[config.mk]
export PLATFORM = asap7
export DESIGN_NAME = clock_divider_multi_flat
export DESIGN_NICKNAME = d
export VERILOG_FILES = /design/src/rtl/clock_divider_multi_pkg.sv /design/src/rtl/clock_divider_multi_if.sv /design/src/rtl/clock_divider_multi_channel.sv /design/src/rtl/clock_divider_multi.sv /design/src/flat_wrapper.sv
export SDC_FILE = /design/constraint.sdc
export NUM_CORES = 1
export LEC_CHECK = 0
export BUFFER_PORTS_ARGS = -buffer_cell BUFx2_ASAP7_75t_R
export CELL_PAD_IN_SITES_DETAIL_PLACEMENT = 0
export CELL_PAD_IN_SITES_GLOBAL_PLACEMENT = 1
export CORE_ASPECT_RATIO = 1.4
export CORE_MARGIN = 2
export CORE_UTILIZATION = 35
export CORNER = TC
export CTS_CLUSTER_DIAMETER = 50
export CTS_CLUSTER_SIZE = 40
export DETAILED_ROUTE_END_ITERATION = 8
export PLACE_DENSITY = 0.61
export SYNTH_ARGS = -nofsm -noshare
export SYNTH_HDL_FRONTEND = slang
export SYNTH_HIERARCHICAL = 1
export SYNTH_MINIMUM_KEEP_SIZE = 0
export SYNTH_SLANG_ARGS = --single-unit
[constraint.sdc]
# times in ps, capacitances in fF
create_clock -name clk_in -period 1510 [get_ports clk_in]
set_clock_uncertainty 5 [all_clocks]
set_input_delay 302 -clock clk_in [delete_from_list [all_inputs] [get_ports clk_in]]
set_output_delay 302 -clock clk_in [all_outputs]
set_load 3 [all_outputs]
[src/rtl/clock_divider_multi_pkg.sv]
// clkdiv_pkg: shared constants and types for the multi-channel clock divider.
package clkdiv_pkg;
  localparam int MIN_DIV = 2;
  localparam int DEFAULT_DIV_P = 20;
  localparam int DEF_CNT_W = 16;
  typedef logic [DEF_CNT_W-1:0] div_t;
  typedef enum logic {CH_IDLE, CH_RUN} ch_state_e;
endpackage

[src/rtl/clock_divider_multi_if.sv]
// clock_divider_multi_if: control and output bundle of the multi-channel clock divider.
interface clock_divider_multi_if #(
  parameter int NUM_CH = 4,
  parameter int CNT_W = 16
);
  logic [NUM_CH*CNT_W-1:0] div_val;
  logic [NUM_CH-1:0] div_load;
  logic [NUM_CH-1:0] ch_en;
  logic sync_restart;
  logic [NUM_CH-1:0] clk_out;
  logic [NUM_CH-1:0] tick;
  logic [NUM_CH-1:0] load_pend;
  modport master (
    output div_val, div_load, ch_en, sync_restart,
    input clk_out, tick, load_pend
  );
  modport slave (
    input div_val, div_load, ch_en, sync_restart,
    output clk_out, tick, load_pend
  );
endinterface

[src/rtl/clock_divider_multi_channel.sv]
// clk_div_channel: one divider channel with shadowed divisor, run/idle FSM and registered outputs.
module clk_div_channel
  import clkdiv_pkg::*;
#(
  parameter int CNT_W = 16,
  parameter int DEFAULT_DIV = DEFAULT_DIV_P
) (
  input  logic             clk_in,
  input  logic             rst_n,
  input  logic [CNT_W-1:0] div_val,
  input  logic             div_load,
  input  logic             ch_en,
  input  logic             sync_restart,
  output logic             clk_out,
  output logic             tick,
  output logic             load_pend
);
  localparam logic [CNT_W-1:0] DEF = CNT_W'(DEFAULT_DIV);
  localparam logic [CNT_W-1:0] MIN = CNT_W'(MIN_DIV);
  ch_state_e state, state_n;
  logic [CNT_W-1:0] cnt, cnt_n, active, active_n, shadow, shadow_n;
  logic pend_n, clk_n, tick_n, run, wrap, start;
  always_comb begin
    run = state == CH_RUN;
    wrap = run && cnt == active - CNT_W'(1);
    start = ch_en && (!run || sync_restart);
    state_n = ch_en ? CH_RUN : CH_IDLE;
    shadow_n = div_load ? (div_val < MIN ? MIN : div_val) : shadow;
    active_n = active;
    pend_n = load_pend;
    // a load coinciding with a period boundary takes effect at that boundary
    if (start || wrap) begin
      active_n = shadow_n;
      pend_n = 1'b0;
    end else if (div_load) begin
      pend_n = 1'b1;
    end else if (!run && load_pend) begin
      active_n = shadow;
      pend_n = 1'b0;
    end
    cnt_n = (!ch_en || start || wrap) ? '0 : cnt + CNT_W'(1);
    clk_n = ch_en && cnt_n < (active_n >> 1);
    tick_n = ch_en && cnt_n == '0;
  end
  always_ff @(posedge clk_in or negedge rst_n) begin
    if (!rst_n) begin
      state <= CH_IDLE;
      cnt <= '0;
      active <= DEF;
      shadow <= DEF;
      load_pend <= 1'b0;
      clk_out <= 1'b0;
      tick <= 1'b0;
    end else begin
      state <= state_n;
      cnt <= cnt_n;
      active <= active_n;
      shadow <= shadow_n;
      load_pend <= pend_n;
      clk_out <= clk_n;
      tick <= tick_n;
    end
  end
endmodule

[src/rtl/clock_divider_multi.sv]
// clock_divider_multi: NUM_CH independent runtime-programmable clock dividers with tick strobes.
module clock_divider_multi
  import clkdiv_pkg::*;
#(
  parameter int NUM_CH = 4,
  parameter int CNT_W = 16,
  parameter int DEFAULT_DIV = DEFAULT_DIV_P
) (
  input logic clk_in,
  input logic rst_n,
  clock_divider_multi_if.slave bus
);
  logic [NUM_CH-1:0] clk_o, tick_o, pend_o;
  for (genvar i = 0; i < NUM_CH; i++) begin : g_ch
    clk_div_channel #(
      .CNT_W(CNT_W),
      .DEFAULT_DIV(DEFAULT_DIV)
    ) u_ch (
      .clk_in(clk_in),
      .rst_n(rst_n),
      .div_val(bus.div_val[i*CNT_W +: CNT_W]),
      .div_load(bus.div_load[i]),
      .ch_en(bus.ch_en[i]),
      .sync_restart(bus.sync_restart),
      .clk_out(clk_o[i]),
      .tick(tick_o[i]),
      .load_pend(pend_o[i])
    );
  end
  assign bus.clk_out = clk_o;
  assign bus.tick = tick_o;
  assign bus.load_pend = pend_o;
endmodule
[src/flat_wrapper.sv]
// flat-port wrapper written by rule: the top's interface ports become plain ports
module clock_divider_multi_flat import clkdiv_pkg::*;
#(
  parameter int NUM_CH = 4,
  parameter int CNT_W = 16,
  parameter int DEFAULT_DIV = DEFAULT_DIV_P
)
  (clk_in, rst_n, bus_div_val, bus_div_load, bus_ch_en, bus_sync_restart, bus_clk_out, bus_tick, bus_load_pend);
  clock_divider_multi_if #(.NUM_CH(NUM_CH), .CNT_W(CNT_W)) bus_i ();
  input logic clk_in;
  input logic rst_n;
  input wire logic [$bits(bus_i.div_val)-1:0] bus_div_val;
  input wire logic [$bits(bus_i.div_load)-1:0] bus_div_load;
  input wire logic [$bits(bus_i.ch_en)-1:0] bus_ch_en;
  input wire logic [$bits(bus_i.sync_restart)-1:0] bus_sync_restart;
  output wire logic [$bits(bus_i.clk_out)-1:0] bus_clk_out;
  output wire logic [$bits(bus_i.tick)-1:0] bus_tick;
  output wire logic [$bits(bus_i.load_pend)-1:0] bus_load_pend;
  assign bus_i.div_val = bus_div_val;
  assign bus_i.div_load = bus_div_load;
  assign bus_i.ch_en = bus_ch_en;
  assign bus_i.sync_restart = bus_sync_restart;
  assign bus_clk_out = bus_i.clk_out;
  assign bus_tick = bus_i.tick;
  assign bus_load_pend = bus_i.load_pend;
  clock_divider_multi #(.NUM_CH(NUM_CH), .CNT_W(CNT_W), .DEFAULT_DIV(DEFAULT_DIV)) u_core (.clk_in(clk_in), .rst_n(rst_n), .bus(bus_i));
endmodule
==> results of run 1 <==
metal layers:
metal  global-route usage (%)  part of all wire, %  up-vias
M5                       1.50                  2.8        0
M2                       15.7                   40     8659
M4                       1.11                  4.8       87
M7                          0                    0        -
M6                          0                    0        0
M3                       15.4                   53      488
M1                          -                    -     5663
metrics by stage:
step | instance area (um^2) | hold WS (ps) | std cells | total power [W] | util [%]
after floorplan | 230 | 50.1 | 1768 | 0.000266 | -
after global placement | 236 | 52.1 | 2004 | 0.000283 | 37.9
after detailed placement | 236 | 52.4 | 2004 | 0.000284 | 37.9
after CTS | 239 | 51.7 | 2014 | 0.000376 | 38.3
after global routing | 239 | 53.5 | 2014 | 0.000386 | 38.3
final | 239 | 52.0 | 2014 | 0.000372 | 38.3
flip-flops by register name, indices dropped and copies added (netlist names):
| register | flops |
|---|---|
| u_core/g_ch.u_ch/clk_out | 4 |
| u_core/g_ch.u_ch/shadow | 64 |
| u_core/g_ch.u_ch/cnt | 64 |
| u_core/g_ch.u_ch/load_pend | 4 |
| u_core/g_ch.u_ch/active | 64 |
| u_core/g_ch.u_ch/tick | 4 |
| u_core/g_ch.u_ch/run | 4 |
cells in the mapped netlist, types with 8 or more instances:
master	count	area, um^2
DFFASRHQNx1	208	78.8
XOR2x2	64	10.3
OR2x2	40	3.50
OA211x2	36	4.20
NAND3x1	12	1.92
OR4x1	48	4.90
OAI21x1	44	5.13
OR3x1	48	4.20
AO221x1	20	2.92
BUFx6f	12	1.75
OA31x2	8	1.75
NOR2x1	36	3.15
AO21x1	104	9.10
NAND2x1	124	10.8
AND3x1	60	5.25
AO211x2	12	2.80
AND2x4	8	1.17
XNOR2x2	84	13.5
BUFx3	8	0.700
OA21x2	92	9.39
AND5x1	8	0.933
OR5x1	24	2.80
AND4x1	28	2.86
AOI211x1	8	1.40
AND5x2	8	2.33
AND2x2	148	12.9
BUFx2	44	3.21
AOI21x1	48	5.60
MAJx2	12	1.57
INVx1	120	5.25
cell type report:
class                      instances  area (um^2)  share of cell area (%)
clock buffer                       9         2.45                    1.03
clock inverter                     1        0.554                   0.232
inverter                         124         5.54                    2.32
multi-input combinational       1156          129                    54.1
sequential                       208         78.8                    33.0
tap                              218         6.36                    2.66
tie                              208         9.10                    3.81
timing repair buffer              90         6.69                    2.80
power by group through the flow:
stage,combinational (W),sequential (W),clock (W)
after detailed placement,0.000124,0.000160,0
after CTS,0.000124,0.000157,0.0000952
after global placement,0.000123,0.000160,0
after floorplan,0.000111,0.000155,0
final,0.000123,0.000156,0.0000921
after global routing,0.000130,0.000158,0.0000992
logic make-up after synthesis:
group,count (synthesis)
and+or+nand+nor,608
other,4
DFF,208
AOI/OAI and AO/OA,384
buffers and inverters,196
xor gates and xnor gates,152
adders and majority gates,12
critical path: stages:
cell and delay [ps]:
BUFx2 25, INVx1 108, AND3x1 106, AND2x2 43, AO21x1 22, AOI21x1 11
OR2x2 27, OR4x1 34, AND2x2 23, OA21x2 24, OA211x2 30, OA31x2 27
final timing paths:
path                                                           startpoint                                       end  cells after the start
worst max register to register  u_core/g_ch[2].u_ch/active[0]$_DFFE_PN0P_     u_core/g_ch[2].u_ch/clk_out$_DFF_PN0_                     11
max in group asynchronous                                           rst_n   u_core/g_ch[3].u_ch/active[4]$_DFF_PN1_                      2
worst max-delay path                                      bus_div_load[0]     u_core/g_ch[0].u_ch/clk_out$_DFF_PN0_                     12
worst min register to register    u_core/g_ch[1].u_ch/shadow[0]$_DFF_PN0_   u_core/g_ch[1].u_ch/shadow[0]$_DFF_PN0_                      1
min in group asynchronous                                           rst_n  u_core/g_ch[3].u_ch/active[13]$_DFF_PN0_                      1
worst min-delay path              u_core/g_ch[1].u_ch/shadow[0]$_DFF_PN0_   u_core/g_ch[1].u_ch/shadow[0]$_DFF_PN0_                      1
==> results.yml, run 1 <==
detailed_routing:
  wl_per_cell_um: 2.55
  drt_first_pass_iters: 4
  wl_m2_mm: 2.04
  first_iter_violations: 375
  route.m4.wl_um: 247
  vias: 14900
  ant_nets: 0
  drc: 0
  route.m3.wl_mm: 2.71
  totalWireLength_mm: 5.14
  routed_via_density: 7.40
die:
  fp.dieH_um: 33.7
  die_area_um2: 852
  initial_utilization_pct: 35.5
  die_x_um: 25.2
  placementRows: 109
  io_pins: 87
  coreArea_um2: 623
run_status:
  status: "completed"
setup_path:
  arrival_ps: 789
  cp_max_fo: 28
  r2r_setup_slack_ps: 886
  startpoint_type: "primary input"
  crit_path_end_kind: "flop"
  critPathKind: "in2reg"
  crit_required_ps: 1577
sta:
  fmax_mhz: 1390
  max_slew_margin_pct: 23.1
  worst_slew_pin_slew_ps: 246
  final.min_clock_period_ps: 722
  fin_tns_setup_ps: 0
  setup_viol: 0
  final_max_slew_viol_count: 0
  timing.final.ws_setup_ps: 788
  hold_viol: 0
  rsz0062_at_grt: "false"
  fin_crit_sh_pct: 47.8
logic_synthesis:
  synthArstFlopShare_pct: 100
  synth_compound_area_share_pct: 19.9
  syn_area_um2: 221
  synth_adder_area_share_pct: 0.712
  synth_seq_cells: 208
  synth_comb_area_leader: "simple AND/OR/NAND/NOR gates"
  syn_inst: 1564
  yosysUniqueCellTypes: 42
  postSynthAreaPerCell_um2: 0.141
  synth_flop_cell: "DFFASRHQNx1"
  synthXorXnorAreaFrac_pct: 11.1
  synthSimpleGateAreaFrac_pct: 26.9
  ys_seq_area_share_pct: 35.7
  synth_warnings: 37
clock_network:
  htreeDepth: 1
  holdBufCountCts: 0
  clkLatencyLatePin_ps: 82
  cts_buffers: 9
  clock_sinks: 208
  path_clk_slew_ps: 26
  cts_max_path_buffers: 3
  cts_tree: "done"
  postCtsSetupRepairBufs: 0
  ctsResizeCount: 0
  cts-root-buf: "BUFx8"
global_routing:
  grt_max_degree: 71
  overflow: 0
  grt.total_usage_pct: 7.01
  grt_pass1_vias: 13700
  grt_pass1_wl_mm: 7.78
finish:
  drive_gt1_share_pct: 35.4
  layout_common_cells: "DFFASRHQNx1 (208), TIEHIx1 (208), AND2x2 (148)"
  area_delta_synth_final_pct: 8.05
  antenna_cells: 0
  n_fill_cell: 3085
  finalNetCount: 1872
power_and_ir_drop:
  clockPowerShare_pct: 24.8
  ir_drop_mv: 0.989
  pwr-share-comb_pct: 33.2
  leakagePower_nw: 165
  p_int_w: 0.000235
  p_seq_share_pct: 42.0
  power_switching_share_pct: 36.6
  p_per_area_nw_per_um2: 1560
  p_switching_w: 0.000136
placement:
  dpl.hpwl_mm: 4.00
  place.gp.congestion: 0.580
  portBuffers: 86
  place_ws_ps: 708
run:
  cap_violations: 0
hold_path:
  worstHoldPathType: "reg2reg"
No activity file was read; power rests on OpenSTA's default activity.
==> run 2: changes to the inputs <==
- clock period: 1510 -> 680 ps (I/O delays scaled with it)
==> run 2 against run 1 <==
Critical path depth is the same. Non-clock buffer count grew 9. Combinational power increased by 130%. Wire length is 2.5% higher. First-iteration DRC count fell by 14%. Final area is 0.35% higher. Register-to-register slack got worse by 790 ps. Sequential cell count unchanged. Total power is 120% higher. Die area stayed put. Largest cell class unchanged. Largest power group unchanged. Highest routed layer unchanged.
==> results.yml, run 2 (synthesis gave the netlist of run 1 again) <==
detailed_routing:
  route.m4.wl_um: 234
  first_iter_violations: 324
  vias: 15100
  wl_m2_mm: 1.97
  wl_per_cell_um: 2.61
  totalWireLength_mm: 5.27
  drt_first_pass_iters: 4
  drc: 0
  routed_via_density: 7.45
  route.m3.wl_mm: 2.96
  ant_nets: 0
finish:
  final_util_pct: 38.5
  layout_common_cells: "DFFASRHQNx1 (208), TIEHIx1 (208), AND2x2 (148)"
  area_delta_synth_final_pct: 8.43
  n_fill_cell: 3102
  antenna_cells: 0
  largest_registers: "u_core/g_ch.u_ch/active (64), u_core/g_ch.u_ch/cnt (64), u_core/g_ch.u_ch/shadow (64)"
  finalNetCount: 1881
  drive_gt1_share_pct: 35.7
sta:
  rsz0062_at_grt: "false"
  final.min_clock_period_ps: 585
  fin_tns_setup_ps: 0
  fin_crit_sh_pct: 86.0
  max_slew_margin_pct: 43.6
  fmax_mhz: 1710
  worst_slew_pin_slew_ps: 181
  final_max_slew_viol_count: 0
  hold_viol: 0
  setup_viol: 0
setup_path:
  cp_common_cell: "AO21x1"
  cp_slowest_cell: "DFFASRHQNx1"
  worstSetupEndpoint: "u_core/g_ch[1].u_ch/clk_out$_DFF_PN0_"
  startpoint: "u_core/g_ch[1].u_ch/active[1]$_DFF_PN0_"
  r2r_setup_slack_ps: 95
  r2r_start: "u_core/g_ch[1].u_ch/active[1]$_DFF_PN0_"
  r2r-end: "u_core/g_ch[1].u_ch/clk_out$_DFF_PN0_"
  crit_required_ps: 741
  critPathKind: "reg2reg"
  cpPeakStageDelay_ps: 82
  cp_max_fo: 22
  reg2regPathDepth: 12
  startpoint_type: "flop"
  crit_chain: "AND4x1, AND5x2, AND3x1, XNOR2x2, AND2x2, AO21x1, BUFx3, AO21x1, MAJx2, AOI21x1, OA22x2, OA31x2"
  arrival_ps: 646
  crit_path_end_kind: "flop"
die:
  die_area_um2: 852
  initial_utilization_pct: 35.5
  placementRows: 109
  coreArea_um2: 623
  fp.dieH_um: 33.7
  io_pins: 87
  die_x_um: 25.2
clock_network:
  clkLatencyLatePin_ps: 82
  htreeDepth: 1
  ctsResizeCount: 0
  cts_max_path_buffers: 3
  postCtsSetupRepairBufs: 0
  clock_sinks: 208
  path_clk_slew_ps: 26
  holdBufCountCts: 0
  cts-root-buf: "BUFx8"
  cts_buffers: 9
  cts_tree: "done"
global_routing:
  grt_pass1_wl_mm: 8.02
  use_m4_pct: 0.970
  m2_usage_pct: 15.4
  grt_pass1_vias: 13900
  gr-usage-m3_pct: 17.1
  grt_max_degree: 68
  grt.total_usage_pct: 7.26
  overflow: 0
  grt-busiest-layer: "M3"
run:
  cap_violations: 0
power_and_ir_drop:
  leakagePower_nw: 166
  ir_drop_mv: 2.33
  p_per_area_nw_per_um2: 3460
placement:
  place.gp.congestion: 0.567
  dpl.hpwl_mm: 4.14
  portBuffers: 86
run_status:
  status: "completed"
hold_path:
  worstHoldPathType: "in2async"
## run 2: cell types whose count changed in the layout (fill, tap and decap cells not counted)
cell    change
BUFx3       +8
BUFx6f      +1
## run 2: worst max-delay path, delay by kind of cell, from the launching register on
kind	cells	cell delay (ps)
AOI/OAI and AO/OA	5	175
and+or+nand+nor	4	179
adders and majority gates	1	31
DFF	1	82
buffers and inverters	1	54
xor gates and xnor gates	1	38
## run 2: cell type report
cell class	instances	area (um^2)	area share (%)
clock buffers	9	2.45	1.02
clock inverters	1	0.554	0.231
inverters	124	5.54	2.31
multi-input cells	1156	129	54.0
flip-flops and latches	208	78.8	32.9
well taps	218	6.36	2.65
tie cells	208	9.10	3.79
repair buffers	99	7.54	3.14
## run 2: how the worst min path moves through the flow
| stage | from | end | slack (ps) | cells past startpoint |
|---|---|---|---|---|
| 2_1_floorplan | u_core/g_ch[0].u_ch/shadow[0]$_DFF_PN0_ | u_core/g_ch[0].u_ch/shadow[0]$_DFF_PN0_ | 50 | 1 |
| 3_3_place_gp | u_core/g_ch[2].u_ch/shadow[0]$_DFF_PN0_ | u_core/g_ch[2].u_ch/shadow[0]$_DFF_PN0_ | 52 | 1 |
| 3_5_place_dp | u_core/g_ch[2].u_ch/shadow[0]$_DFF_PN0_ | u_core/g_ch[2].u_ch/shadow[0]$_DFF_PN0_ | 54 | 1 |
| 4_1_cts | rst_n | u_core/g_ch[3].u_ch/active[13]$_DFF_PN0_ | 52 | 1 |
| 5_1_grt | rst_n | u_core/g_ch[3].u_ch/active[13]$_DFF_PN0_ | 46 | 1 |
| 6_report | rst_n | u_core/g_ch[3].u_ch/active[13]$_DFF_PN0_ | 52 | 1 |
## run 2: where the power goes
| group | internal (W) | leakage (nW) | total, W | switching (W) |
|---|---|---|---|---|
| clock network | 0.0000808 | 4.30 | 0.000206 | 0.000126 |
| logic | 0.000138 | 127 | 0.000277 | 0.000139 |
| registers | 0.000304 | 35.1 | 0.000346 | 0.0000415 |
| total | 0.000523 | 166 | 0.000829 | 0.000306 |
## run 2: metal layers
| metal | part of all wire, % | vias to the layer above |
|---|---|---|
| M1 | - | 5678 |
| M6 | 0 | 0 |
| M3 | 56 | 529 |
| M2 | 37 | 8809 |
| M5 | 2.0 | 0 |
| M4 | 4.4 | 64 |
| M7 | 0 | - |
## run 2: stage by stage
stage	power, W	std cells	area [um^2]	hold WS [ps]	setup WS [ps]
after floorplan	0.000591	1768	230	50.1	188
after global placement	0.000630	2013	237	52.0	104
after detailed placement	0.000631	2013	237	53.5	99.4
after CTS	0.000836	2023	240	52.3	92.9
after global routing	0.000861	2023	240	46.4	80.8
final	0.000829	2023	240	51.8	94.9
==> run 3: changes to the inputs <==
--- a/config.mk
+++ b/config.mk
@@ -17,4 +17,5 @@
 export DETAILED_ROUTE_END_ITERATION = 8
 export PLACE_DENSITY = 0.61
+export SLEW_MARGIN = 20
 export SYNTH_ARGS = -nofsm -noshare
 export SYNTH_HDL_FRONTEND = slang
==> constraint.sdc (replaced) <==
# times in ps, capacitances in fF
create_clock -name clk_in -period 740 [get_ports clk_in]
set_clock_uncertainty 5 [all_clocks]
set_input_delay 37 -clock clk_in [delete_from_list [all_inputs] [get_ports clk_in]]
set_output_delay 37 -clock clk_in [all_outputs]
set_load 3 [all_outputs]
==> run 3 against run 2 <==
Die area unchanged. Final area increased by 5.1%. Combinational power decreased by 3%. Critical path type unchanged. Clock power decreased by 9%. Global-route usage about the same. Register-to-register slack improved by 53 ps. Sequential power decreased by 8.4%. Wire length about the same.
==> results.yml, run 3 (synthesis gave the netlist of run 1 again) <==
placement:
  place.gp.congestion: 0.584
  dpl.hpwl_mm: 4.03
  place_ws_ps: 153
  portBuffers: 86
  post-place-cells: 2010
clock_network:
  clkLatencyLatePin_ps: 80
  cts_buffers: 9
  cts_tree: "done"
  htreeDepth: 1
  path_clk_slew_ps: 27
  cts-root-buf: "BUFx8"
  holdBufCountCts: 161
  clock_sinks: 208
  cts_max_path_buffers: 3
  postCtsSetupRepairBufs: 0
finish:
  layout_common_cells: "BUFx2 (246), DFFASRHQNx1 (208), TIEHIx1 (208)"
  largest_registers: "u_core/g_ch.u_ch/active (64), u_core/g_ch.u_ch/cnt (64), u_core/g_ch.u_ch/shadow (64)"
  final_common_cell: "BUFx2"
  final_cells: 2183
  n_fill_cell: 3175
  finalNetCount: 2041
  area_delta_synth_final_pct: 13.9
  antenna_cells: 0
  drive_gt1_share_pct: 41.0
detailed_routing:
  first_iter_violations: 256
  ant_nets: 0
  wl_per_cell_um: 2.41
  drc: 0
  vias: 15700
  route.m3.wl_mm: 2.83
  route.m4.wl_um: 233
  wl_m2_mm: 2.04
  drt_first_pass_iters: 4
  totalWireLength_mm: 5.27
  routed_via_density: 7.19
sta:
  final.min_clock_period_ps: 592
  max_slew_margin_pct: 42.1
  setup_viol: 0
  fin_crit_sh_pct: 80.0
  final_max_slew_viol_count: 0
  fmax_mhz: 1690
  hold_viol: 0
  rsz0062_at_grt: "false"
  worst_slew_pin_slew_ps: 185
  timing.final.ws_setup_ps: 148
  fin_tns_setup_ps: 0
  hold_slack_ps: 5.89
power_and_ir_drop:
  p_per_area_nw_per_um2: 3080
  clockPowerShare_pct: 24.3
  p_int_w: 0.000493
  power_switching_share_pct: 36.4
  pwr-share-comb_pct: 34.7
  p_switching_w: 0.000282
  p_seq_share_pct: 41.0
  ir_drop_mv: 1.83
  leakagePower_nw: 178
die:
  fp.dieH_um: 33.7
  coreArea_um2: 623
  die_x_um: 25.2
  io_pins: 87
  die_area_um2: 852
  initial_utilization_pct: 35.5
  placementRows: 109
setup_path:
  critPathBufInv: 1
  crit_required_ps: 798
  cpPeakStageDelay_ps: 83
  crit_chain: "AND4x1, AND5x2, AND3x1, XNOR2x2, AND2x2, AO21x1, BUFx3, AO21x1, MAJx2, AOI21x1, OA22x2, OA31x2"
  cp_slowest_cell: "DFFASRHQNx1"
  cp_max_fo: 21
  cp_common_cell: "AO21x1"
  crit_path_end_kind: "flop"
  startpoint_type: "flop"
  arrival_ps: 650
  critPathKind: "reg2reg"
  critPathTopFamily: "simple AND/OR/NAND/NOR gates"
hold_path:
  worstHoldPathType: "in2async"
global_routing:
  overflow: 0
  grt_pass1_vias: 14800
  grt_pass1_wl_mm: 8.08
  grt_max_degree: 106
  grt.total_usage_pct: 7.24
run_status:
  status: "completed"
run:
  cap_violations: 0
-- run 3: changes by cell type in the layout (fill, tap and decap cells not counted), sizes merged --
cell  change
BUF     +160
-- run 3: power groups by stage --
stage / Clock (W) / Sequential, W / Combinational, W
finish: 0.000188 / 0.000317 / 0.000269
global route: 0.000202 / 0.000320 / 0.000283
CTS: 0.000195 / 0.000318 / 0.000269
detailed placement: 0 / 0.000325 / 0.000253
global placement: 0 / 0.000325 / 0.000253
floorplan: 0 / 0.000316 / 0.000227
-- run 3: metrics by stage --
stage	utilization [%]	area (um^2)	total power [W]
global placement	38.0	237	0.000578
finish	40.4	252	0.000775
floorplan	-	230	0.000543
global route	40.4	252	0.000805
CTS	40.4	251	0.000782
detailed placement	38.0	237	0.000579
-- run 3: path summary, 6_finish.rpt --
path / slack (ps) / from / end / cells past startpoint
min reg2reg: 64 / u_core/g_ch[0].u_ch/shadow[9]$_DFF_PN0_ / u_core/g_ch[0].u_ch/shadow[9]$_DFF_PN0_ / 2
max: 148 / u_core/g_ch[0].u_ch/active[1]$_DFF_PN0_ / u_core/g_ch[0].u_ch/clk_out$_DFF_PN0_ / 12
max in group asynchronous: 600 / rst_n / u_core/g_ch[1].u_ch/shadow[13]$_DFF_PN0_ / 6
max reg2reg: 148 / u_core/g_ch[0].u_ch/active[1]$_DFF_PN0_ / u_core/g_ch[0].u_ch/clk_out$_DFF_PN0_ / 12
min in group clk_in: 6 / bus_div_val[38] / u_core/g_ch[2].u_ch/shadow[6]$_DFF_PN0_ / 4
min: 6 / rst_n / u_core/g_ch[3].u_ch/tick$_DFF_PN0_ / 5
-- run 3: area by class of cell --
class,instances,area [um^2],area share [%]
Clock inverter,1,0.554,0.220
Timing Repair Buffer,259,19.7,7.81
Tap cell,218,6.36,2.52
Inverter,124,5.54,2.20
Multi-Input combinational cell,1156,129,51.4
Tie cell,208,9.10,3.61
Clock buffer,9,2.45,0.972
Sequential cell,208,78.8,31.3
-- run 3: worst min-delay path: stages --
cell and delay [ps]:
BUFx2 13, BUFx2 15, BUFx2 17, BUFx6f 17, BUFx10 26
-- run 3: routing by layer --
metal / up-vias / part of all wire [%] / track usage [%]
M7: - / 0 / 0
M6: 0 / 0 / 0
M4: 89 / 4.4 / 0.925
M1: 5999 / - / -
M5: 0 / 3.1 / 1.65
M2: 9071 / 39 / 15.7
M3: 528 / 54 / 16.4
